This run uses the ASAP7 PDK with modified .lib files. The gates' delay, capacitance and power values were changed, so the results differ from those of the original ASAP7. The other PDK files (.lef, .gds, wire RC) are unchanged.

**config.mk**
```make
export PLATFORM = asap7
export DESIGN_NAME = zh_1hot_lookup_feeder_flat
export DESIGN_NICKNAME = d
export VERILOG_FILES = /design/src/rtl/zh_1hot_lookup_feeder_if.sv /design/src/rtl/zh_1hot_lookup_feeder.sv /design/src/flat_wrapper.sv
export SDC_FILE = /design/constraint.sdc
export NUM_CORES = 1
export LEC_CHECK = 0
export BUFFER_PORTS_ARGS = -buffer_cell BUFx2_ASAP7_75t_R
export CORE_ASPECT_RATIO = 1.75
export CORE_MARGIN = 1.5
export CORE_UTILIZATION = 53
export CORNER = TC
export DETAILED_ROUTE_END_ITERATION = 7
export PLACE_DENSITY = 0.86
export SYNTH_ARGS = -nofsm -noshare
export SYNTH_HDL_FRONTEND = slang
export SYNTH_SLANG_ARGS = --single-unit
export TC_NLDM_LIB_FILES = /design/modified/asap7sc7p5t_AO_RVT_TT_nldm_211120.lib /design/modified/asap7sc7p5t_INVBUF_RVT_TT_nldm_220122.lib /design/modified/asap7sc7p5t_OA_RVT_TT_nldm_211120.lib /design/modified/asap7sc7p5t_SIMPLE_RVT_TT_nldm_211120.lib /design/modified/asap7sc7p5t_SEQ_RVT_TT_nldm_220123.lib
export TNS_END_PERCENT = 100
```
**constraint.sdc**
```tcl
# times in ps, capacitances in fF
create_clock -name clk_i -period 420 [get_ports clk_i]
set_clock_uncertainty 10 [all_clocks]
set_input_delay 42 -clock clk_i [delete_from_list [all_inputs] [get_ports clk_i]]
set_output_delay 42 -clock clk_i [all_outputs]
set_load 1 [all_outputs]
```
**src/rtl/zh_1hot_lookup_feeder_if.sv**
```systemverilog
// Config, request and response bundle for zh_1hot_lookup_feeder.
// The _i/_o suffixes give each signal's direction as seen from the feeder.
interface zh_1hot_lookup_feeder_if #(
   parameter int RESULT_WIDTH = 3,
   parameter int NUM_LOOKUPS  = 8,
   parameter int NUM_CHOICES  = 2,
   parameter int SEL_WIDTH    = (NUM_CHOICES > 1) ? $clog2(NUM_CHOICES) : 1,
   parameter int ADDR_WIDTH   = (NUM_LOOKUPS*NUM_CHOICES > 1) ? $clog2(NUM_LOOKUPS*NUM_CHOICES) : 1
);
   logic                              cfg_wr_en_i;
   logic                              cfg_wr_ready_o;
   logic [ADDR_WIDTH-1:0]             cfg_addr_i;
   logic [RESULT_WIDTH-1:0]           cfg_data_i;
   logic                              req_valid_i;
   logic                              req_ready_o;
   logic [NUM_LOOKUPS*SEL_WIDTH-1:0]  req_sel_i;
   logic [NUM_LOOKUPS-1:0]            req_mask_i;
   logic                              rsp_valid_o;
   logic                              rsp_ready_i;
   logic [RESULT_WIDTH*NUM_LOOKUPS-1:0] rsp_data_o;

   modport master (
      output cfg_wr_en_i, cfg_addr_i, cfg_data_i, req_valid_i, req_sel_i, req_mask_i, rsp_ready_i,
      input  cfg_wr_ready_o, req_ready_o, rsp_valid_o, rsp_data_o
   );
   modport slave (
      input  cfg_wr_en_i, cfg_addr_i, cfg_data_i, req_valid_i, req_sel_i, req_mask_i, rsp_ready_i,
      output cfg_wr_ready_o, req_ready_o, rsp_valid_o, rsp_data_o
   );
endinterface

```
**src/rtl/zh_1hot_lookup_feeder.sv**
```systemverilog
// Feeder for zh_1hot_lookup_table: programmable table, one-hot select stage, result capture stage.
// Optional out-of-range select check is built when ZH_LKT_FEEDER_SEL_CHECK_EN is defined.
module zh_1hot_lookup_feeder #(
   parameter int RESULT_WIDTH = 3,
   parameter int NUM_LOOKUPS  = 8,
   parameter int NUM_CHOICES  = 2
) (
   input  logic                                          clk_i,
   input  logic                                          rst_i,
   zh_1hot_lookup_feeder_if.slave                        bus,
   output logic [NUM_LOOKUPS*NUM_CHOICES*RESULT_WIDTH-1:0] lookup_table_o,
   output logic [NUM_LOOKUPS*NUM_CHOICES-1:0]            input_o,
   input  logic [RESULT_WIDTH*NUM_LOOKUPS-1:0]           result_i,
   output logic                                          sel_err_o
);
   localparam int NE         = NUM_LOOKUPS*NUM_CHOICES;
   localparam int SEL_WIDTH  = (NUM_CHOICES > 1) ? $clog2(NUM_CHOICES) : 1;
   localparam int ADDR_WIDTH = (NE > 1) ? $clog2(NE) : 1;

   logic [NE-1:0][RESULT_WIDTH-1:0]     table_q, table_d;
   logic                                s1_valid_q, s1_valid_d;
   logic [NE-1:0]                       sel_q, sel_d, onehot;
   logic                                rsp_valid_q, rsp_valid_d;
   logic [RESULT_WIDTH*NUM_LOOKUPS-1:0] rsp_data_q, rsp_data_d;
   logic                                accept, s1_adv, wr_fire;

   assign s1_adv             = s1_valid_q && (!rsp_valid_q || bus.rsp_ready_i);
   assign bus.req_ready_o    = !s1_valid_q || s1_adv;
   // Table is frozen while S1 holds selects whose result has not been captured yet.
   assign bus.cfg_wr_ready_o = !s1_valid_q;
   assign accept             = bus.req_valid_i && bus.req_ready_o;
   assign wr_fire            = bus.cfg_wr_en_i && !s1_valid_q &&
                               ({1'b0, bus.cfg_addr_i} < (ADDR_WIDTH+1)'(NE));

   assign lookup_table_o = table_q;
   assign input_o        = sel_q;
   assign bus.rsp_valid_o = rsp_valid_q;
   assign bus.rsp_data_o  = rsp_data_q;

`ifdef ZH_LKT_FEEDER_SEL_CHECK_EN
   logic [NUM_LOOKUPS-1:0] oor;
`endif

   for (genvar f = 0; f < NUM_LOOKUPS; f++) begin : g_lkp
      logic [SEL_WIDTH-1:0] idx;
      assign idx = bus.req_sel_i[f*SEL_WIDTH +: SEL_WIDTH];
      for (genvar g = 0; g < NUM_CHOICES; g++) begin : g_ch
         assign onehot[f*NUM_CHOICES+g] = bus.req_mask_i[f] && (idx == SEL_WIDTH'(g));
      end
`ifdef ZH_LKT_FEEDER_SEL_CHECK_EN
      assign oor[f] = bus.req_mask_i[f] && ({1'b0, idx} >= (SEL_WIDTH+1)'(NUM_CHOICES));
`endif
   end

   always_comb begin
      table_d = table_q;
      for (int e = 0; e < NE; e++)
         if (wr_fire && (bus.cfg_addr_i == ADDR_WIDTH'(e))) table_d[e] = bus.cfg_data_i;
      s1_valid_d = s1_valid_q;
      sel_d      = sel_q;
      if (accept) begin
         s1_valid_d = 1'b1;
         sel_d      = onehot;
      end else if (s1_adv) begin
         s1_valid_d = 1'b0;
         sel_d      = '0;
      end
      rsp_valid_d = rsp_valid_q;
      rsp_data_d  = rsp_data_q;
      if (s1_adv) begin
         rsp_valid_d = 1'b1;
         rsp_data_d  = result_i;
      end else if (bus.rsp_ready_i) begin
         rsp_valid_d = 1'b0;
      end
   end

   always_ff @(posedge clk_i or posedge rst_i) begin
      if (rst_i) begin
         table_q     <= '0;
         s1_valid_q  <= 1'b0;
         sel_q       <= '0;
         rsp_valid_q <= 1'b0;
         rsp_data_q  <= '0;
      end else begin
         table_q     <= table_d;
         s1_valid_q  <= s1_valid_d;
         sel_q       <= sel_d;
         rsp_valid_q <= rsp_valid_d;
         rsp_data_q  <= rsp_data_d;
      end
   end

`ifdef ZH_LKT_FEEDER_SEL_CHECK_EN
   logic sel_err_q;
   always_ff @(posedge clk_i or posedge rst_i) begin
      if (rst_i)              sel_err_q <= 1'b0;
      else if (accept && |oor) sel_err_q <= 1'b1;
   end
   assign sel_err_o = sel_err_q;
`else
   assign sel_err_o = 1'b0;
`endif
endmodule

```
**src/flat_wrapper.sv**
```systemverilog
// flat-port wrapper written by rule: the top's interface ports become plain ports
module zh_1hot_lookup_feeder_flat 
#(
   parameter int RESULT_WIDTH = 3,
   parameter int NUM_LOOKUPS  = 8,
   parameter int NUM_CHOICES  = 2
)
  (clk_i, rst_i, lookup_table_o, input_o, result_i, sel_err_o, bus_cfg_wr_en_i, bus_cfg_addr_i, bus_cfg_data_i, bus_req_valid_i, bus_req_sel_i, bus_req_mask_i, bus_rsp_ready_i, bus_cfg_wr_ready_o, bus_req_ready_o, bus_rsp_valid_o, bus_rsp_data_o);
  zh_1hot_lookup_feeder_if #(.RESULT_WIDTH(RESULT_WIDTH), .NUM_LOOKUPS(NUM_LOOKUPS), .NUM_CHOICES(NUM_CHOICES)) bus_i ();
  input  logic clk_i;
  input  logic rst_i;
  output logic [NUM_LOOKUPS*NUM_CHOICES*RESULT_WIDTH-1:0] lookup_table_o;
  output logic [NUM_LOOKUPS*NUM_CHOICES-1:0] input_o;
  input  logic [RESULT_WIDTH*NUM_LOOKUPS-1:0] result_i;
  output logic sel_err_o;
  input wire logic [$bits(bus_i.cfg_wr_en_i)-1:0] bus_cfg_wr_en_i;
  input wire logic [$bits(bus_i.cfg_addr_i)-1:0] bus_cfg_addr_i;
  input wire logic [$bits(bus_i.cfg_data_i)-1:0] bus_cfg_data_i;
  input wire logic [$bits(bus_i.req_valid_i)-1:0] bus_req_valid_i;
  input wire logic [$bits(bus_i.req_sel_i)-1:0] bus_req_sel_i;
  input wire logic [$bits(bus_i.req_mask_i)-1:0] bus_req_mask_i;
  input wire logic [$bits(bus_i.rsp_ready_i)-1:0] bus_rsp_ready_i;
  output wire logic [$bits(bus_i.cfg_wr_ready_o)-1:0] bus_cfg_wr_ready_o;
  output wire logic [$bits(bus_i.req_ready_o)-1:0] bus_req_ready_o;
  output wire logic [$bits(bus_i.rsp_valid_o)-1:0] bus_rsp_valid_o;
  output wire logic [$bits(bus_i.rsp_data_o)-1:0] bus_rsp_data_o;
  assign bus_i.cfg_wr_en_i = bus_cfg_wr_en_i;
  assign bus_i.cfg_addr_i = bus_cfg_addr_i;
  assign bus_i.cfg_data_i = bus_cfg_data_i;
  assign bus_i.req_valid_i = bus_req_valid_i;
  assign bus_i.req_sel_i = bus_req_sel_i;
  assign bus_i.req_mask_i = bus_req_mask_i;
  assign bus_i.rsp_ready_i = bus_rsp_ready_i;
  assign bus_cfg_wr_ready_o = bus_i.cfg_wr_ready_o;
  assign bus_req_ready_o = bus_i.req_ready_o;
  assign bus_rsp_valid_o = bus_i.rsp_valid_o;
  assign bus_rsp_data_o = bus_i.rsp_data_o;
  zh_1hot_lookup_feeder #(.RESULT_WIDTH(RESULT_WIDTH), .NUM_LOOKUPS(NUM_LOOKUPS), .NUM_CHOICES(NUM_CHOICES)) u_core (.clk_i(clk_i), .rst_i(rst_i), .bus(bus_i), .lookup_table_o(lookup_table_o), .input_o(input_o), .result_i(result_i), .sel_err_o(sel_err_o));
endmodule
```
**asap7_excerpts/config.mk**
```make
# From asap7/config.mk (excerpt)
# A value set with ?= is a default, which the design's own settings replace.
export DONT_USE_CELLS          = *x1p*_ASAP7* *xp*_ASAP7*
export DONT_USE_CELLS          += SDF* ICG*
export MIN_ROUTING_LAYER       ?= M2
export MIN_CLK_ROUTING_LAYER   ?= M4
export MAX_ROUTING_LAYER       ?= M7
```
**asap7_excerpts/tech.lef**
```lef
# From asap7/lef/asap7_tech_1x_201209.lef (excerpt)
LAYER M2
  TYPE ROUTING ;
  DIRECTION HORIZONTAL ;
  WIDTH 0.018 ;
  PITCH 0.045 0.036 ;
END M2
LAYER M3
  TYPE ROUTING ;
  DIRECTION VERTICAL ;
  PITCH 0.036 ;
  WIDTH 0.018 ;
END M3
LAYER M4
  TYPE ROUTING ;
  DIRECTION HORIZONTAL ;
  PITCH 0.048 ;
  WIDTH 0.024 ;
END M4
LAYER M5
  TYPE ROUTING ;
  DIRECTION VERTICAL ;
  PITCH 0.048 ;
  WIDTH 0.024 ;
END M5
LAYER M6
  TYPE ROUTING ;
  DIRECTION HORIZONTAL ;
  PITCH 0.064 ;
  WIDTH 0.032 ;
END M6
LAYER M7
  TYPE ROUTING ;
  DIRECTION VERTICAL ;
  PITCH 0.064 ;
  WIDTH 0.032 ;
  TYPE ROUTING ;
  DIRECTION VERTICAL ;
END M7
# From asap7/lef/asap7sc7p5t_28_R_1x_220121a.lef (excerpt)
SITE asap7sc7p5t
  CLASS CORE ;
  SIZE 0.054 BY 0.270 ;
END asap7sc7p5t
```
**asap7_excerpts/setRC.tcl**
```tcl
# From asap7/setRC.tcl (excerpt)
# kohm/um and fF/um, for estimates until the routed wires are extracted.
set_layer_rc -layer M2 -resistance 4.62311E-02 -capacitance 1.84542E-01
set_layer_rc -layer M3 -resistance 3.63251E-02 -capacitance 1.53955E-01
set_layer_rc -layer M4 -resistance 2.03083E-02 -capacitance 1.89434E-01
set_layer_rc -layer M5 -resistance 1.93005E-02 -capacitance 1.71593E-01
set_layer_rc -layer M6 -resistance 1.18619E-02 -capacitance 1.76146E-01
set_layer_rc -layer M7 -resistance 1.25311E-02 -capacitance 1.47030E-01
set_wire_rc -signal -resistance 3.23151E-02 -capacitance 1.73323E-01
set_wire_rc -clock -resistance 5.13971E-02 -capacitance 1.44549E-01
```
**asap7_excerpts/modified/cells.lib**
```liberty
/* modified .lib (not the original values) */
/* An excerpt, not the whole library; the values are the modified ones that the flow read. It holds,
   for a selection of cell families, the type with the most total area after synthesis of the first
   run. It also covers part of the worst setup path after layout of the first run. Delay tables are
   given for some arcs of that path, cut to the rows and columns near its slews and loads. Where
   several tables fit an arc's edges, the slowest sets its delay; tables that set no delay on this
   path are left out. Further tables are examples, with their first few index points only. All files
   have the units and conditions of the first. Everything else is left out. */
/* /design/modified/asap7sc7p5t_AO_RVT_TT_nldm_211120.lib (modified) */
library (asap7sc7p5t_AO_RVT_TT_nldm_211120) {
  delay_model : table_lookup;
  capacitive_load_unit (1,ff);
  leakage_power_unit : "1pW";
  time_unit : "1ps";
  voltage_unit : "1V";
  nom_voltage : 0.7;
  lu_table_template (delay_template_7x7_x1) {
    variable_1 : input_net_transition;
    variable_2 : total_output_net_capacitance;
  }
  cell (AO32x1_ASAP7_75t_R) {
    area : 0.11664;
    leakage_power () {
      value : 153.443;
    }
    pin (Y) {
      direction : output;
      function : "(A1 * A2 * A3) + (B1 * B2)";
      timing () {
        related_pin : "B1";
        timing_sense : positive_unate;
        timing_type : combinational;
        when : "(A1 * A2 * !A3 * B2)";
        cell_rise (delay_template_7x7_x1) {
          index_1 ("80, 160");
          index_2 ("0.72, 1.44, 2.88");
          values ( \
            "48.4888, 53.4183, 61.6385", \
            "60.8535, 66.1684, 74.6579" \
          );
        }
      }
    }
    pin (A1) {
      direction : input;
      capacitance : 0.396895;
    }
    pin (A2) {
      direction : input;
      capacitance : 0.329329;
    }
    pin (A3) {
      direction : input;
      capacitance : 0.367608;
    }
    pin (B1) {
      direction : input;
      capacitance : 0.35001;
    }
    pin (B2) {
      direction : input;
      capacitance : 0.316895;
    }
  }
}
/* /design/modified/asap7sc7p5t_INVBUF_RVT_TT_nldm_220122.lib (modified) */
library (asap7sc7p5t_INVBUF_RVT_TT_nldm_211120) {
  lu_table_template (delay_template_7x7_x1) {
    variable_1 : input_net_transition;
    variable_2 : total_output_net_capacitance;
  }
  cell (BUFx2_ASAP7_75t_R) {
    area : 0.0729;
    pin (Y) {
      direction : output;
      function : "A";
      timing () {
        related_pin : "A";
        timing_sense : positive_unate;
        timing_type : combinational;
        cell_rise (delay_template_7x7_x1) {
          index_1 ("10, 20, 40");
          index_2 ("1.44, 2.88");
          values ( \
            "19.317, 22.6678", \
            "22.6519, 26.0253", \
            "28.1817, 31.6608" \
          );
        }
      }
    }
    pin (A) {
      direction : input;
      capacitance : 0.411395;
    }
  }
  cell (BUFx3_ASAP7_75t_R) {
    area : 0.08748;
    leakage_power () {
      value : 452.246;
    }
    pin (Y) {
      direction : output;
      function : "A";
    }
    pin (A) {
      direction : input;
      capacitance : 0.484784;
    }
  }
  cell (INVx1_ASAP7_75t_R) {
    area : 0.04374;
    leakage_power () {
      value : 103.341;
    }
    pin (Y) {
      direction : output;
      function : "!A";
    }
    pin (A) {
      direction : input;
      capacitance : 0.607529;
    }
  }
  cell (INVx4_ASAP7_75t_R) {
    area : 0.08748;
    pin (Y) {
      direction : output;
      function : "!A";
      timing () {
        related_pin : "A";
        timing_sense : negative_unate;
        timing_type : combinational;
        cell_fall (delay_template_7x7_x1) {
          index_1 ("80, 160, 320");
          index_2 ("5.76, 11.52, 23.04");
          values ( \
            "34.1084, 48.4619, 69.4132", \
            "44.7802, 64.5373, 93.1158", \
            "58.0006, 85.4354, 125.283" \
          );
        }
      }
    }
    pin (A) {
      direction : input;
      capacitance : 2.28972;
    }
  }
}
/* /design/modified/asap7sc7p5t_OA_RVT_TT_nldm_211120.lib (modified) */
library (asap7sc7p5t_OA_RVT_TT_nldm_211120) {
  lu_table_template (delay_template_7x7_x1) {
    variable_1 : input_net_transition;
    variable_2 : total_output_net_capacitance;
  }
  power_lut_template (power_template_7x7_x1) {
    variable_1 : input_transition_time;
    variable_2 : total_output_net_capacitance;
  }
  cell (OA21x2_ASAP7_75t_R) {
    area : 0.10206;
    leakage_power () {
      value : 268.511;
    }
    pin (Y) {
      direction : output;
      function : "(A1 * B) + (A2 * B)";
      internal_power () {
        related_pin : "B";
        when : "(!A1 * A2)";
        rise_power (power_template_7x7_x1) {
          index_1 ("5, 10");
          index_2 ("1.44, 2.88, 5.76");
          values ( \
            "0.151036, 0.158335, 0.16574", \
            "0.147816, 0.154895, 0.162489" \
          );
        }
      }
    }
    pin (A1) {
      direction : input;
      capacitance : 0.521403;
    }
    pin (A2) {
      direction : input;
      capacitance : 0.549798;
    }
    pin (B) {
      direction : input;
      capacitance : 0.538295;
    }
  }
  cell (OAI21x1_ASAP7_75t_R) {
    area : 0.11664;
    pin (Y) {
      direction : output;
      function : "(!A1 * !A2) + (!B)";
      timing () {
        related_pin : "A1";
        timing_sense : negative_unate;
        timing_type : combinational;
        cell_rise (delay_template_7x7_x1) {
          index_1 ("40, 80");
          index_2 ("5.76, 11.52");
          values ( \
            "60.8856, 93.0667", \
            "79.4795, 113.055" \
          );
        }
      }
    }
    pin (A1) {
      direction : input;
      capacitance : 1.04566;
    }
    pin (A2) {
      direction : input;
      capacitance : 0.895347;
    }
    pin (B) {
      direction : input;
      capacitance : 1.17565;
    }
  }
}
/* /design/modified/asap7sc7p5t_SIMPLE_RVT_TT_nldm_211120.lib (modified) */
library (asap7sc7p5t_SIMPLE_RVT_TT_nldm_211120) {
  lu_table_template (delay_template_7x7_x1) {
    variable_1 : input_net_transition;
    variable_2 : total_output_net_capacitance;
  }
  power_lut_template (power_template_7x7_x1) {
    variable_1 : input_transition_time;
    variable_2 : total_output_net_capacitance;
  }
  cell (AND3x1_ASAP7_75t_R) {
    area : 0.08748;
    leakage_power () {
      value : 241.824;
    }
    pin (Y) {
      direction : output;
      function : "(A * B * C)";
      timing () {
        related_pin : "A";
        timing_sense : positive_unate;
        timing_type : combinational;
        cell_rise (delay_template_7x7_x1) {
          index_1 ("5, 10");
          index_2 ("0.72, 1.44");
          values ( \
            "24.3126, 28.511", \
            "25.7509, 30.0019" \
          );
        }
      }
    }
    pin (A) {
      direction : input;
      capacitance : 0.60155;
    }
    pin (B) {
      direction : input;
      capacitance : 0.564075;
    }
    pin (C) {
      direction : input;
      capacitance : 0.563336;
    }
  }
  cell (NAND2x1_ASAP7_75t_R) {
    area : 0.08748;
    leakage_power () {
      value : 172.435;
    }
    pin (Y) {
      direction : output;
      function : "(!A) + (!B)";
      timing () {
        related_pin : "A";
        timing_sense : negative_unate;
        timing_type : combinational;
        cell_rise (delay_template_7x7_x1) {
          index_1 ("5, 10, 20");
          index_2 ("0.72, 1.44");
          values ( \
            "9.54693, 12.274", \
            "11.1251, 13.9417", \
            "14.4906, 17.2541" \
          );
        }
      }
      internal_power () {
        related_pin : "B";
        rise_power (power_template_7x7_x1) {
          index_1 ("5, 10");
          index_2 ("0.72, 1.44");
          values ( \
            "0.201651, 0.209672", \
            "0.193718, 0.200002" \
          );
        }
      }
    }
    pin (A) {
      direction : input;
      capacitance : 1.02979;
    }
    pin (B) {
      direction : input;
      capacitance : 1.02994;
    }
  }
  cell (NOR2x1_ASAP7_75t_R) {
    area : 0.08748;
    leakage_power () {
      value : 205.157;
    }
    pin (Y) {
      direction : output;
      function : "(!A * !B)";
      timing () {
        related_pin : "A";
        timing_sense : negative_unate;
        timing_type : combinational;
        cell_rise (delay_template_7x7_x1) {
          index_1 ("5, 10, 20");
          index_2 ("0.72, 1.44");
          values ( \
            "9.4011, 12.243", \
            "10.9242, 13.7885", \
            "13.3423, 16.5296" \
          );
        }
      }
    }
    pin (A) {
      direction : input;
      capacitance : 1.1015;
    }
    pin (B) {
      direction : input;
      capacitance : 1.1189;
    }
  }
  cell (OR3x1_ASAP7_75t_R) {
    area : 0.08748;
    leakage_power () {
      value : 141.265;
    }
    pin (Y) {
      direction : output;
      function : "(A) + (B) + (C)";
      timing () {
        related_pin : "A";
        timing_sense : positive_unate;
        timing_type : combinational;
        cell_rise (delay_template_7x7_x1) {
          index_1 ("5, 10, 20");
          index_2 ("0.72, 1.44");
          values ( \
            "12.6395, 15.5467", \
            "14.2314, 17.1332", \
            "16.9626, 19.8714" \
          );
        }
      }
    }
    pin (A) {
      direction : input;
      capacitance : 0.585594;
    }
    pin (B) {
      direction : input;
      capacitance : 0.547531;
    }
    pin (C) {
      direction : input;
      capacitance : 0.547815;
    }
  }
  cell (TIEHIx1_ASAP7_75t_R) {
    area : 0.04374;
    leakage_power () {
      value : 1.75367;
    }
    pin (H) {
      direction : output;
      function : "1";
    }
  }
}
/* /design/modified/asap7sc7p5t_SEQ_RVT_TT_nldm_220123.lib (modified) */
library (asap7sc7p5t_SEQ_RVT_TT_nldm_220123) {
  lu_table_template (delay_template_7x7) {
    variable_1 : input_net_transition;
    variable_2 : total_output_net_capacitance;
  }
  power_lut_template (passive_power_template_7x1) {
    variable_1 : input_transition_time;
  }
  cell (DFFASRHQNx1_ASAP7_75t_R) {
    area : 0.37908;
    leakage_power () {
      value : 565.568;
    }
    pin (QN) {
      direction : output;
      function : "IQN";
      timing () {
        related_pin : "CLK";
        timing_sense : non_unate;
        timing_type : rising_edge;
        cell_rise (delay_template_7x7) {
          index_1 ("20, 40");
          index_2 ("5.76, 11.52, 23.04");
          values ( \
            "111.14, 143.215, 203.733", \
            "118.503, 150.546, 211.271" \
          );
        }
      }
    }
    pin (CLK) {
      direction : input;
      capacitance : 0.435125;
      internal_power () {
        when : "(!D * !RESETN * !SETN * !QN)";
        rise_power (passive_power_template_7x1) {
          index_1 ("5, 10");
          values ( \
            "0.253663, 0.250903" \
          );
        }
      }
    }
    pin (D) {
      direction : input;
      capacitance : 0.527978;
    }
    pin (RESETN) {
      direction : input;
      capacitance : 0.695403;
    }
    pin (SETN) {
      direction : input;
      capacitance : 1.01468;
    }
    ff (IQN,IQNN) {
      clear : "!SETN";
      clocked_on : "CLK";
      next_state : "!D";
      preset : "!RESETN";
    }
  }
}
```
(results with the modified .lib)
# [Word-level counts from Yosys, hierarchy flattened]
# Cells that the tools add are included.
[totals] regBits=90 in_bits=52 out_inout_bits=92 wordCells=91
[classes] n_eq_ne=15 mux=6 bitwise_logic=8 n_reduce_logical=42
[ops] cell="$logic_and A1 B1 Y1" n=35
[ops] cell="$eq A4 B4 Y1 const B" n=8
[ops] cell="$mux W16" n=2
[ops] cell="$eq A4 B3 Y1 const B" n=4
[ops] cell="$eq A4 B2 Y1 const B" n=2
[ops] cell="$not A1 Y1" n=8
[ops] cell="$eq A4 B1 Y1 const B" n=1
[ops] cell="$logic_not A4 Y1" n=1
[ops] cell="$mux W1" n=4
[ops] cell="$reduce_bool A2 Y1" n=2
[ops] cell="$logic_not A1 Y1" n=2
[ops] cell="$logic_or A1 B1 Y1" n=2

# [Logic depth before layout (Yosys ltp)]
# Gate-level depths: netlist of the first run.
[depth] ltp_word=6 mapped_depth=7 mapped_depth_nobuf=4

# [Least setup slack after synthesis of the first run]
# OpenSTA, ideal clock, no wires.
[synth_timing] path_type="reg-to-reg" startpoint="register u_core.s1_valid_q" endpoint="register u_core.sel_q[0], in the netlist u_core.input_o[0]" setup_time_ps=24.3 arrival_time_ps=250.8 required_time_ps=385.7 setup_slack_ps=134.9 path_stages_with_launch=8 n_path_buf=4 synth_period_minus_slack_ps=285.1 cell_sequence="DFFASRHQNx1 -> BUFx6f -> OR3x1 -> BUFx6f -> OAI21x1 -> BUFx3 -> AO32x1 -> BUFx3"
[synth_between] elab_chain_len=4 elab_cells_between_ends=6 classes_between="1 x mux; 5 x reduce/logical"
[synth_lines] item="start: declaration" line="zh_1hot_lookup_feeder.sv:21" source="logic s1_valid_q, s1_valid_d;"
[synth_lines] item="start signal: assignment" line="zh_1hot_lookup_feeder.sv:87" source="s1_valid_q <= s1_valid_d;"
[synth_lines] item="$logic_not A1 Y1 or $logic_and A1 B1 Y1 (tied branches)" line="zh_1hot_lookup_feeder.sv:28, zh_1hot_lookup_feeder.sv:27"
[synth_lines] item="$logic_or A1 B1 Y1 *" line="zh_1hot_lookup_feeder.sv:28" source="assign bus.req_ready_o = !s1_valid_q || s1_adv;"
[synth_lines] item="named net bus_req_ready_o" line="flat_wrapper.sv:24" source="output wire logic [$bits(bus_i.req_ready_o)-1:0] bus_req_ready_o;"
[synth_lines] item="$logic_and A1 B1 Y1 *" line="zh_1hot_lookup_feeder.sv:31" source="assign accept = bus.req_valid_i && bus.req_ready_o;"
[synth_lines] item="$mux W16 or $reduce_bool A2 Y1 (tied branches)"
[synth_lines] item="end signal: assignment" line="zh_1hot_lookup_feeder.sv:88" source="sel_q <= sel_d;"
[synth_lines] item="end: declaration" line="zh_1hot_lookup_feeder.sv:22" source="logic [NE-1:0] sel_q, sel_d, onehot;"
# The timed path passes the listed nets; every way through them passes the cells marked *.
# A chain may end at the register's enable or synchronous reset.

# [Final worst setup path of the first run]
[layout_timing] startpoint="register u_core.s1_valid_q" endpoint="register u_core.sel_q[3], in the netlist u_core.input_o[3]"
[layout_between] elab_chain_len=4 elab_cells_between_ends=6 classes_between="1 x mux; 5 x reduce/logical"
[layout_lines] item="$logic_not A1 Y1 or $logic_and A1 B1 Y1 (tied branches)" line="zh_1hot_lookup_feeder.sv:28, zh_1hot_lookup_feeder.sv:27"
[layout_lines] item="$logic_or A1 B1 Y1" line="zh_1hot_lookup_feeder.sv:28"
[layout_lines] item="$logic_and A1 B1 Y1" line="zh_1hot_lookup_feeder.sv:31"
[layout_lines] item="$mux W16 or $reduce_bool A2 Y1 (tied branches)"
# Several ways; a longest one is shown, not always the timed one.

# [Cells and area after synthesis of the first run, for the excerpt's cell types]
[synth_cell_usage] cell_type="DFFASRHQNx1" n=90 total_area_um2=34.117
[synth_cell_usage] cell_type="OA21x2" n=72 total_area_um2=7.348
[synth_cell_usage] cell_type="NAND2x1" n=72 total_area_um2=6.299
[synth_cell_usage] cell_type="INVx1" n=104 total_area_um2=4.549
[synth_cell_usage] cell_type="AO32x1" n=16 total_area_um2=1.866
[synth_cell_usage] cell_type="BUFx3" n=18 total_area_um2=1.575
[synth_cell_usage] cell_type="BUFx2" n=16 total_area_um2=1.166
[synth_cell_usage] cell_type="OR3x1" n=9 total_area_um2=0.787
[synth_cell_usage] cell_type="OAI21x1" n=3 total_area_um2=0.350
[synth_cell_usage] cell_type="AND3x1" n=2 total_area_um2=0.175
[synth_cell_usage] cell_type="NOR2x1" n=2 total_area_um2=0.175
[synth_cell_usage] cell_type="INVx4" n=1 total_area_um2=0.087
[synth_cell_usage] cell_type="TIEHIx1" n=1 total_area_um2=0.044
[synth_cell_usage] cell_type="other types (9)" n=22 total_area_um2=2.435
[synth_cell_usage] cell_type="total" n=428 total_area_um2=60.974

# [Cell delays on the worst setup path of the routed design of the first run]
# Loads are pin plus wire capacitance. Wire resistance can move a delay away from a plain table lookup.
[layout_path_start] path_type="reg-to-reg" launch_clk_at_ps=63.2
[layout_arcs] cell_type="DFFASRHQNx1" pins="CLK->QN" edge_in_out="rise->rise" input_wire_delay_ps=0.0 input_slew_ps=26.5 fanout=6 load_cap_fF=6.93 arc_delay_ps=119.7
[layout_arcs] cell_type="INVx4" pins="A->Y" edge_in_out="rise->fall" input_wire_delay_ps=0.8 input_slew_ps=99.2 fanout=9 load_cap_fF=7.03 arc_delay_ps=39.9
[layout_arcs] cell_type="OAI21x1" pins="A1->Y" edge_in_out="fall->rise" input_wire_delay_ps=0.4 input_slew_ps=48.9 fanout=16 load_cap_fF=8.13 arc_delay_ps=77.6
[layout_arcs] cell_type="AO32x1" pins="B1->Y" edge_in_out="rise->rise" input_wire_delay_ps=1.9 input_slew_ps=121.4 fanout=1 load_cap_fF=0.82 arc_delay_ps=55.6
[layout_arcs] cell_type="BUFx2" pins="A->Y" edge_in_out="rise->rise" input_wire_delay_ps=0.1 input_slew_ps=21.3 fanout=1 load_cap_fF=0.87 arc_delay_ps=21.6
[layout_capture] arrival_time_ps=380.8 required_time_ps=453.9 setup_slack_ps=73.1

(results with the modified .lib)
==> impl_metrics.yaml, run 1 <==
timing:
  fmax_mhz: 2883
  finalHoldViolations: 0
  report.final.setup_viol: 0
  finalMaxSlewViolations: 0
  rsz0062_at_grt: "no"
  slew_headroom_pct: 58.43
  min_period_ps: 346.9
  fin_crit_sh_pct: 82.60
  tightestPinTransition_ps: 133.0
  tns_ps: 0
worst_setup_path:
  cp_num_buf_inv: 2
  end_kind: "flop"
  cp_slowest_cell: "DFFASRHQNx1"
  worst-path-max-fanout: 16
  cp_cell_sequence: "INVx4 -> OAI21x1 -> AO32x1 -> BUFx2"
  cp.required_ps: 454
  critical_path_class: "reg -> reg"
  start_kind: "flop"
  cp_data_arrival_time_ps: 381
  cpLargestDelayFamily: "compound AO/OA/AOI/OAI gates"
  max_stage_delay_ps: 120
logic_synthesis:
  syn_area_um2: 60.97
  avgSynthCellArea_um2: 0.1425
  synth-seq-cells: 90
  synthCells: 428
  yosysWarnings: 1
  synth_top_area_cell: "DFFASRHQNx1"
  ys_top_cells_by_area: "DFFASRHQNx1, OA21x2, NAND2x1"
  synth_cell_types: 22
  synth_top_area_share_pct: 55.95
  seq_area_frac_synth_pct: 55.95
outcome:
  status: "completed"
die:
  die_w_um: 11.11
  dieArea_um2: 190.9
  fp-row-count: 52
  core_area_um2: 113.0
  io_pins: 144
  die_y_um: 17.19
  start_util_pct: 53.98
grt:
  grt_pass1_wl_mm: 2.169
  grt-ovfl-total: 0
  grt_pass1_vias: 4595
  grt_max_degree: 49
  track_usage_pct: 8.712
power:
  power_leakage_nw: 105.0
  clkPwrFrac_pct: 21.8
  power.internal_w: 0.0003999
  cellPowerDensity_nw_per_um2: 7364
  p_sw_share_pct: 32.54
  ir_worst_vdd_uv: 1974
  p_sw_w: 0.0001930
  seqPwrFrac_pct: 48.3
  power_frac_comb_pct: 29.8
place:
  placed_cell_area_um2: 75.13
  place_hpwl_mm: 1.033
  placed_cells: 726
  io_buffers: 142
  gp_congestion: 0.5825
cts:
  path_clk_slew_ps: 28
  cts.repair.resized: 0
  cts_tree: "built"
  cts.path.max_buffers: 2
  cts-htree-levels: 3
  cts-buffers-inserted: 9
  cts_root_buf: "BUFx4"
  clock-sinks: 90
  clock_latency_ps: 63
finish:
  drive_above_1_share_pct: 42.11
  syn2layout_area_growth_pct: 32.06
  antenna_cells: 0
  nNetsFinal: 738
  final_util_pct: 71.28
  fin_cells: 795
  design_area_um2: 80.53
routing:
  routed-via-count: 4563
  drc: 0
  first_pass_iters: 4
  wl_per_cell_um: 1.707
  drtIter0Drc: 72
  ant_nets: 0
  routed_via_density: 5.740
  wl_mm: 1.357
worst_hold_path:
  min_path_type: "in -> reg"
job:
  cap_viol_max_count: 0
## stage by stage
step	hold WS (ps)	total power, W	worst slack, ps
floorplan	28.85	0.0004046	40.03
global placement	53.23	0.0004582	97.53
global route	1.996	0.0006137	63.94
detailed placement	53.64	0.0004616	86.49
CTS	2.707	0.0005943	77.82
finish	5.913	0.0005930	73.09
## cells by family (layout without fill, tap and decap cells)
group / Yosys count / count (layout) / share of synthesized area [%]
other: 2 / 91 / 0.1435
buffers and inverters: 146 / 320 / 13.49
AND/OR/NAND/NOR: 99 / 99 / 14.73
flip-flops: 90 / 90 / 55.95
AO/OA/AOI/OAI: 91 / 91 / 15.69
## per-layer routing
layer,global-route usage (%),wire (um)
M7,0,0
M6,0,0
M5,3.676,84
M4,4.047,156
M3,18.65,707
M2,16.10,410
## worst paths after layout
path                                            from                        end  slack (ps)  depth (start not counted)
max                                u_core.s1_valid_q          u_core.input_o[3]          73                          4
min                                bus_req_mask_i[5]         u_core.input_o[10]           6                          3
max reg2reg                        u_core.s1_valid_q          u_core.input_o[3]          73                          4
min reg2reg                u_core.bus.rsp_data_o[18]  u_core.bus.rsp_data_o[18]          82                          2
max in group asynchronous                      rst_i   u_core.lookup_table_o[7]         267                          5
min in group asynchronous                      rst_i          u_core.input_o[4]          16                          4
## worst min-delay path, stage by stage
cell	delay, ps
BUFx2	15
BUFx2	18
AO32x1	27
## cell usage after synthesis, drive strengths merged
library cell	instances
AND2	1
AND3	2
AND4	1
AO32	16
BUF	40
DFFASRHQN	90
INV	106
NAND2	72
NOR2	2
OA21	72
OAI21	3
OR2	1
OR3	9
OR4	5
OR5	6
TIEHI	1
TIELO	1
## repair_timing
action | CTS | global route
setup buffers | 0 | 0
hold buffers | 53 | 0
hold endpoints to repair | 72 | 0
setup endpoints to repair | 0 | 0
## cell type report
| type | instances | area, um2 |
|---|---|---|
| clock buffer | 10 | 1.021 |
| inverter | 106 | 4.724 |
| timing repair buffer | 198 | 14.59 |
| multi-input combinational | 190 | 18.55 |
| clock inverter | 6 | 0.5103 |
| fill | 550 | 32.44 |
| tap | 104 | 3.033 |
| sequential | 90 | 34.12 |
| tie | 91 | 3.980 |
## flip-flops by register name (all words and copies together), names as in the netlist
signal                  flops
u_core.bus.rsp_valid_o      1
u_core.input_o             16
u_core.lookup_table_o      48
u_core.s1_valid_q           1
u_core.bus.rsp_data_o      24
## power groups by stage
stage                     clock, W  combinational [W]  sequential, W
after floorplan                  0           0.000115       0.000290
after global placement           0           0.000166       0.000292
after detailed placement         0           0.000169       0.000293
after CTS                 0.000130           0.000178       0.000287
after global routing      0.000137           0.000188       0.000289
final                     0.000129           0.000177       0.000287
## cells in the final DEF, fill, tap and decap left out
master       Yosys  layout
INVx1          104     103
TIEHIx1          1      90
OR2x2            1       1
OR5x1            6       6
BUFx6f           3       2
AND2x4           1       1
BUFx3           18       1
NAND2x1         72      72
AND4x1           1       1
INVx4            1       3
OA21x2          72      72
INVx3            0       2
OR3x1            9       9
BUFx4            0      10
DFFASRHQNx1     90      90
AND3x1           2       2
OR4x1            5       5
BUFx2           16     195
INVx2            1       2
NOR2x1           2       2
TIELOx1          1       1
INVx5            0       2
OAI21x1          3       3
AO32x1          16      16
Power figures use the tool's default switching activity.
==> run 2, diff against run 1 <==
==> constraint.sdc (replaced) <==
# times in ps, capacitances in fF
create_clock -name clk_i -period 330 [get_ports clk_i]
set_clock_uncertainty 10 [all_clocks]
set_input_delay 33 -clock clk_i [delete_from_list [all_inputs] [get_ports clk_i]]
set_output_delay 33 -clock clk_i [all_outputs]
set_load 1 [all_outputs]
(results with the modified .lib)
==> run 2 against run 1 <==
  * Sequential share of layout area down 1.5 points
  * Wire length up 9.9%
  * Design area up 3.6%
  * Cell count up 4.7%
  * Sequential cell count unchanged
  * Critical endpoint is now u_core.input_o[5]
==> impl_metrics.yaml, run 2 (synthesized netlist as in run 1, its figures left out) <==
outcome:
  status: "completed"
place:
  placed_cell_area_um2: 75.36
  gp_congestion: 0.5720
  place_hpwl_mm: 1.036
  io_buffers: 142
cts:
  cts-buffers-inserted: 9
  cts_tree: "built"
  clock-sinks: 90
  cts_root_buf: "BUFx4"
  clock_latency_ps: 62
  path_clk_slew_ps: 24
  cts.path.max_buffers: 2
  post-cts-setup-buffers: 0
  cts-htree-levels: 3
worst_setup_path:
  cp_num_buf_inv: 1
  r2r_start: "u_core.bus.rsp_valid_o"
  cp.required_ps: 364
  max_stage_delay_ps: 101
  cp-startpoint: "u_core.bus.rsp_valid_o"
  end_kind: "flop"
  critical_path_class: "reg -> reg"
  cpLargestDelayFamily: "compound AO/OA/AOI/OAI gates"
  worst-path-max-fanout: 16
  start_kind: "flop"
  cp_data_arrival_time_ps: 345
  cp_slowest_cell: "DFFASRHQNx1"
  cp_cell_sequence: "OR3x1 -> OAI21x1 -> AO32x1 -> BUFx2"
routing:
  wl_per_cell_um: 1.793
  drc: 0
  wl_mm: 1.492
  routed-via-count: 4789
  first_pass_iters: 4
  routed_via_density: 5.756
  ant_nets: 0
  drtIter0Drc: 83
timing:
  min_period_ps: 311.1
  fin_crit_sh_pct: 94.28
  fmax_mhz: 3214
  slew_headroom_pct: 53.23
  finalMaxSlewViolations: 0
  rsz0062_at_grt: "no"
  finalHoldViolations: 0
  tns_ps: 0
  report.final.setup_viol: 0
  tightestPinTransition_ps: 149.7
die:
  core_area_um2: 113.0
  start_util_pct: 53.98
  die_w_um: 11.11
  fp-row-count: 52
  die_y_um: 17.19
  dieArea_um2: 190.9
  io_pins: 144
worst_hold_path:
  min_path_type: "in -> reg"
  holdCritStartpoint: "bus_rsp_ready_i"
finish:
  final_cell_mix: "BUFx2, INVx1, DFFASRHQNx1, TIEHIx1"
  nNetsFinal: 775
  mostFrequentLayoutCell: "BUFx2"
  final_util_pct: 73.83
  nFillCells: 558
  syn2layout_area_growth_pct: 36.78
  multi_input_area_um2: 18.55
  antenna_cells: 0
  largest_reg_flops: 48
  drive_above_1_share_pct: 45.05
  ff_latch_area_um2: 34.12
  design_area_um2: 83.40
grt:
  grt_pass1_vias: 4460
  track_usage_pct: 9.049
  grt_max_degree: 49
  grt-ovfl-total: 0
  grt_pass1_wl_mm: 2.213
power:
  ir_worst_vdd_uv: 2489
  cellPowerDensity_nw_per_um2: 9239
  p_total_w: 0.0007705
  power_leakage_nw: 111.4
job:
  cap_viol_max_count: 0
[run 2: cell count changes in the layout (fill, tap and decap cells not counted), sizes merged]
| cell | previous run | this run |
|---|---|---|
| INV | 112 | 108 |
| BUF | 208 | 249 |
[run 2: final timing paths]
kind	endpoint	slack, ps	depth (start not counted)
hold reg to reg	u_core.bus.rsp_valid_o	76	2
setup / recovery	u_core.input_o[5]	19	4
hold / removal	u_core.bus.rsp_valid_o	3	4
min in group asynchronous	u_core.input_o[5]	11	4
setup reg to reg	u_core.input_o[5]	19	4
max in group asynchronous	u_core.bus.rsp_data_o[22]	191	5
[run 2: through the flow]
stage | hold slack, ps | instances | setup WS [ps]
final | 3.330 | 832 | 18.87
after global routing | -0.2566 | 832 | 8.766
after CTS | 0.09140 | 811 | 23.47
after detailed placement | 43.21 | 728 | 33.38
after global placement | 43.35 | 728 | 38.21
after floorplan | 19.85 | 517 | 44.88
[run 2: worst reg2reg max path: cells and delay by family (launching register included)]
| kind | cells | stage delay (ps) |
|---|---|---|
| buffers and inverters | 1 | 22 |
| AO/OA/AOI/OAI | 2 | 108 |
| AND/OR/NAND/NOR | 1 | 52 |
| flip-flops | 1 | 101 |
[run 2: report_power, final]
part | internal, W | switching, W | total [W]
combinational | 0.000126 | 0.000108 | 0.000235
clock | 0.0000743 | 0.0000965 | 0.000171
sequential | 0.000330 | 0.0000352 | 0.000365
[run 2: area by class of cell]
cell class / instances / share of cell area, %
clock buffers: 14 / 1.766
clock inverters: 2 / 0.1748
inverters: 106 / 5.664
multi-input cells: 190 / 22.24
flip-flops and latches: 90 / 40.91
well taps: 104 / 3.636
tie cells: 91 / 4.773
repair buffers: 235 / 20.84
[run 2: what timing repair did]
action / CTS / global route
hold buffers: 67 / 21
resized for setup: 0 / 0
hold endpoints to repair: 74 / 21
setup endpoints to repair: 0 / 0
[run 2: per-layer routing]
metal / GRT usage (%) / vias to the layer above / wire (um)
M1: - / 1802 / -
M4: 4.089 / 88 / 158
M5: 4.223 / 0 / 99
M6: 0 / 0 / 0
M7: 0 / - / 0
M3: 19.22 / 348 / 784
M2: 16.64 / 2551 / 449
==> run 3, diff against run 2 <==
--- a/config.mk
+++ b/config.mk
@@ -6,11 +6,15 @@
 export NUM_CORES = 1
 export LEC_CHECK = 0
 export BUFFER_PORTS_ARGS = -buffer_cell BUFx2_ASAP7_75t_R
+export CELL_PAD_IN_SITES_DETAIL_PLACEMENT = 0
+export CELL_PAD_IN_SITES_GLOBAL_PLACEMENT = 1
 export CORE_ASPECT_RATIO = 1.75
 export CORE_MARGIN = 1.5
-export CORE_UTILIZATION = 53
+export CORE_UTILIZATION = 41
 export CORNER = TC
 export DETAILED_ROUTE_END_ITERATION = 7
+export GPL_TIMING_DRIVEN = 0
+export MAX_ROUTING_LAYER = M5
 export PLACE_DENSITY = 0.86
 export SYNTH_ARGS = -nofsm -noshare
 export SYNTH_HDL_FRONTEND = slang
(results with the modified .lib)
==> run 3 against run 2 <==
  * Clock power down 6%
  * Sequential power hardly changed
  * Cell count up 4.4%
  * Power fell by 0.60%
  * Sequential cell count is the same
  * Design area increased by 3.4%
  * Largest power group unchanged
==> impl_metrics.yaml, run 3 (synthesized netlist as in run 1, its figures left out) <==
finish:
  final_util_pct: 58.97
  nFillCells: 780
  ff_latch_area_um2: 34.12
  final_cell_mix: "BUFx2, INVx1, DFFASRHQNx1, TIEHIx1"
  nNetsFinal: 799
  drive_above_1_share_pct: 46.74
  largest_reg_flops: 48
  multi_input_area_um2: 18.55
  antenna_cells: 0
  mostFrequentLayoutCell: "BUFx2"
  syn2layout_area_growth_pct: 41.44
worst_hold_path:
  min_path_type: "in -> reg"
timing:
  tightestPinTransition_ps: 70.45
  rsz0062_at_grt: "no"
  report.final.setup_viol: 0
  fmax_mhz: 3128
  finalHoldViolations: 0
  fin_crit_sh_pct: 96.89
  setup_ws_ps: 10.27
  slew_headroom_pct: 77.98
  min_period_ps: 319.7
  tns_ps: 0
  finalMaxSlewViolations: 0
worst_setup_path:
  cp.required_ps: 363
  end_kind: "flop"
  start_kind: "flop"
  cp_data_arrival_time_ps: 353
  critical_path_class: "reg -> reg"
  cp_cell_sequence: "BUFx6f -> OR3x1 -> BUFx6f -> OAI21x1 -> BUFx3 -> AO32x1 -> BUFx2 -> BUFx3"
  max_stage_delay_ps: 89
  cp_slowest_cell: "DFFASRHQNx1"
  worst-path-max-fanout: 8
cts:
  cts_tree: "built"
  cts.repair.resized: 0
  clock_latency_ps: 63
  cts-buffers-inserted: 9
  post-cts-setup-buffers: 0
  clock-sinks: 90
  cts_root_buf: "BUFx4"
  cts.path.max_buffers: 2
  cts-htree-levels: 3
  path_clk_slew_ps: 28
outcome:
  status: "completed"
routing:
  wl_mm: 1.461
  routed_via_density: 5.438
  drtIter0Drc: 114
  wl_per_cell_um: 1.681
  first_pass_iters: 4
  routed-via-count: 4726
  ant_nets: 0
  drc: 0
power:
  ir_worst_vdd_uv: 3090
  cellPowerDensity_nw_per_um2: 8881
  power_leakage_nw: 121.0
die:
  die_y_um: 19.13
  die_w_um: 12.22
  io_pins: 144
  dieArea_um2: 233.8
  core_area_um2: 146.2
  start_util_pct: 41.70
  fp-row-count: 59
job:
  cap_viol_max_count: 0
place:
  io_buffers: 138
  gp_congestion: 0.5751
  place_hpwl_mm: 1.090
  dp_slack_ps: 31.42
grt:
  grt_max_degree: 43
  grt_pass1_vias: 4644
  track_usage_pct: 9.800
  grt_pass1_wl_mm: 2.289
  grt-ovfl-total: 0
-- run 3: cell count changes in the layout (fill, tap and decap cells not counted), sizes merged --
cell	before	now
BUF	249	269
INV	108	111
-- run 3: layout make-up --
type                       instances  area share [%]
clock buffer                      10           1.234
tie                               91           4.615
buffer                            40           4.091
multi-input combinational        190           21.50
timing repair buffer             219           19.09
tap                              118           3.990
sequential                        90           39.56
inverter                         106           5.495
clock inverter                     5          0.4227
-- run 3: power breakdown --
part           internal (W)  leakage, nW  total [W]  switching [W]
Clock             0.0000580         3.60   0.000160       0.000102
Sequential         0.000330         32.5   0.000363      0.0000337
Combinational      0.000134         85.0   0.000243       0.000108
-- run 3: metal layers --
| layer | routed length (um) | GRT usage [%] |
|---|---|---|
| M2 | 463 | 14.03 |
| M3 | 762 | 16.10 |
| M4 | 135 | 3.039 |
| M5 | 100 | 3.538 |
| M6 | 0 | - |
| M7 | 0 | - |
-- run 3: worst max-delay path: cells and delay by family (launching register included) --
family | cells | cell delay [ps]
buffers and inverters | 5 | 119
AO/OA/AOI/OAI | 2 | 52
flip-flops | 1 | 89
AND/OR/NAND/NOR | 1 | 28
-- run 3: path summary, 6_finish.rpt --
kind | startpoint | slack [ps] | cells past startpoint | to
hold / removal | bus_req_sel_i[0] | 3 | 4 | u_core.input_o[0]
max in group asynchronous | rst_i | 261 | 5 | u_core.input_o[15]
min in group asynchronous | rst_i | 7 | 5 | u_core.bus.rsp_data_o[19]
hold reg to reg | u_core.bus.rsp_valid_o | 80 | 1 | u_core.bus.rsp_valid_o
setup / recovery | u_core.s1_valid_q | 10 | 8 | u_core.input_o[9]
setup reg to reg | u_core.s1_valid_q | 10 | 8 | u_core.input_o[9]
-- run 3: repair_timing --
item                       CTS  global route
hold buffers                69             9
setup endpoints to repair    0             1
hold endpoints to repair    84             9
-- run 3: per-stage QoR --
step | std cells | hold slack (ps) | area (um2) | power (W)
floorplan | 517 | 19.85 | 64.88 | 0.0005139
global placement | 773 | 42.61 | 78.38 | 0.0005961
detailed placement | 775 | 33.14 | 79.05 | 0.0006006
CTS | 859 | 0.1968 | 85.51 | 0.0007697
global route | 869 | 0.2580 | 86.24 | 0.0007977
finish | 869 | 3.122 | 86.24 | 0.0007659
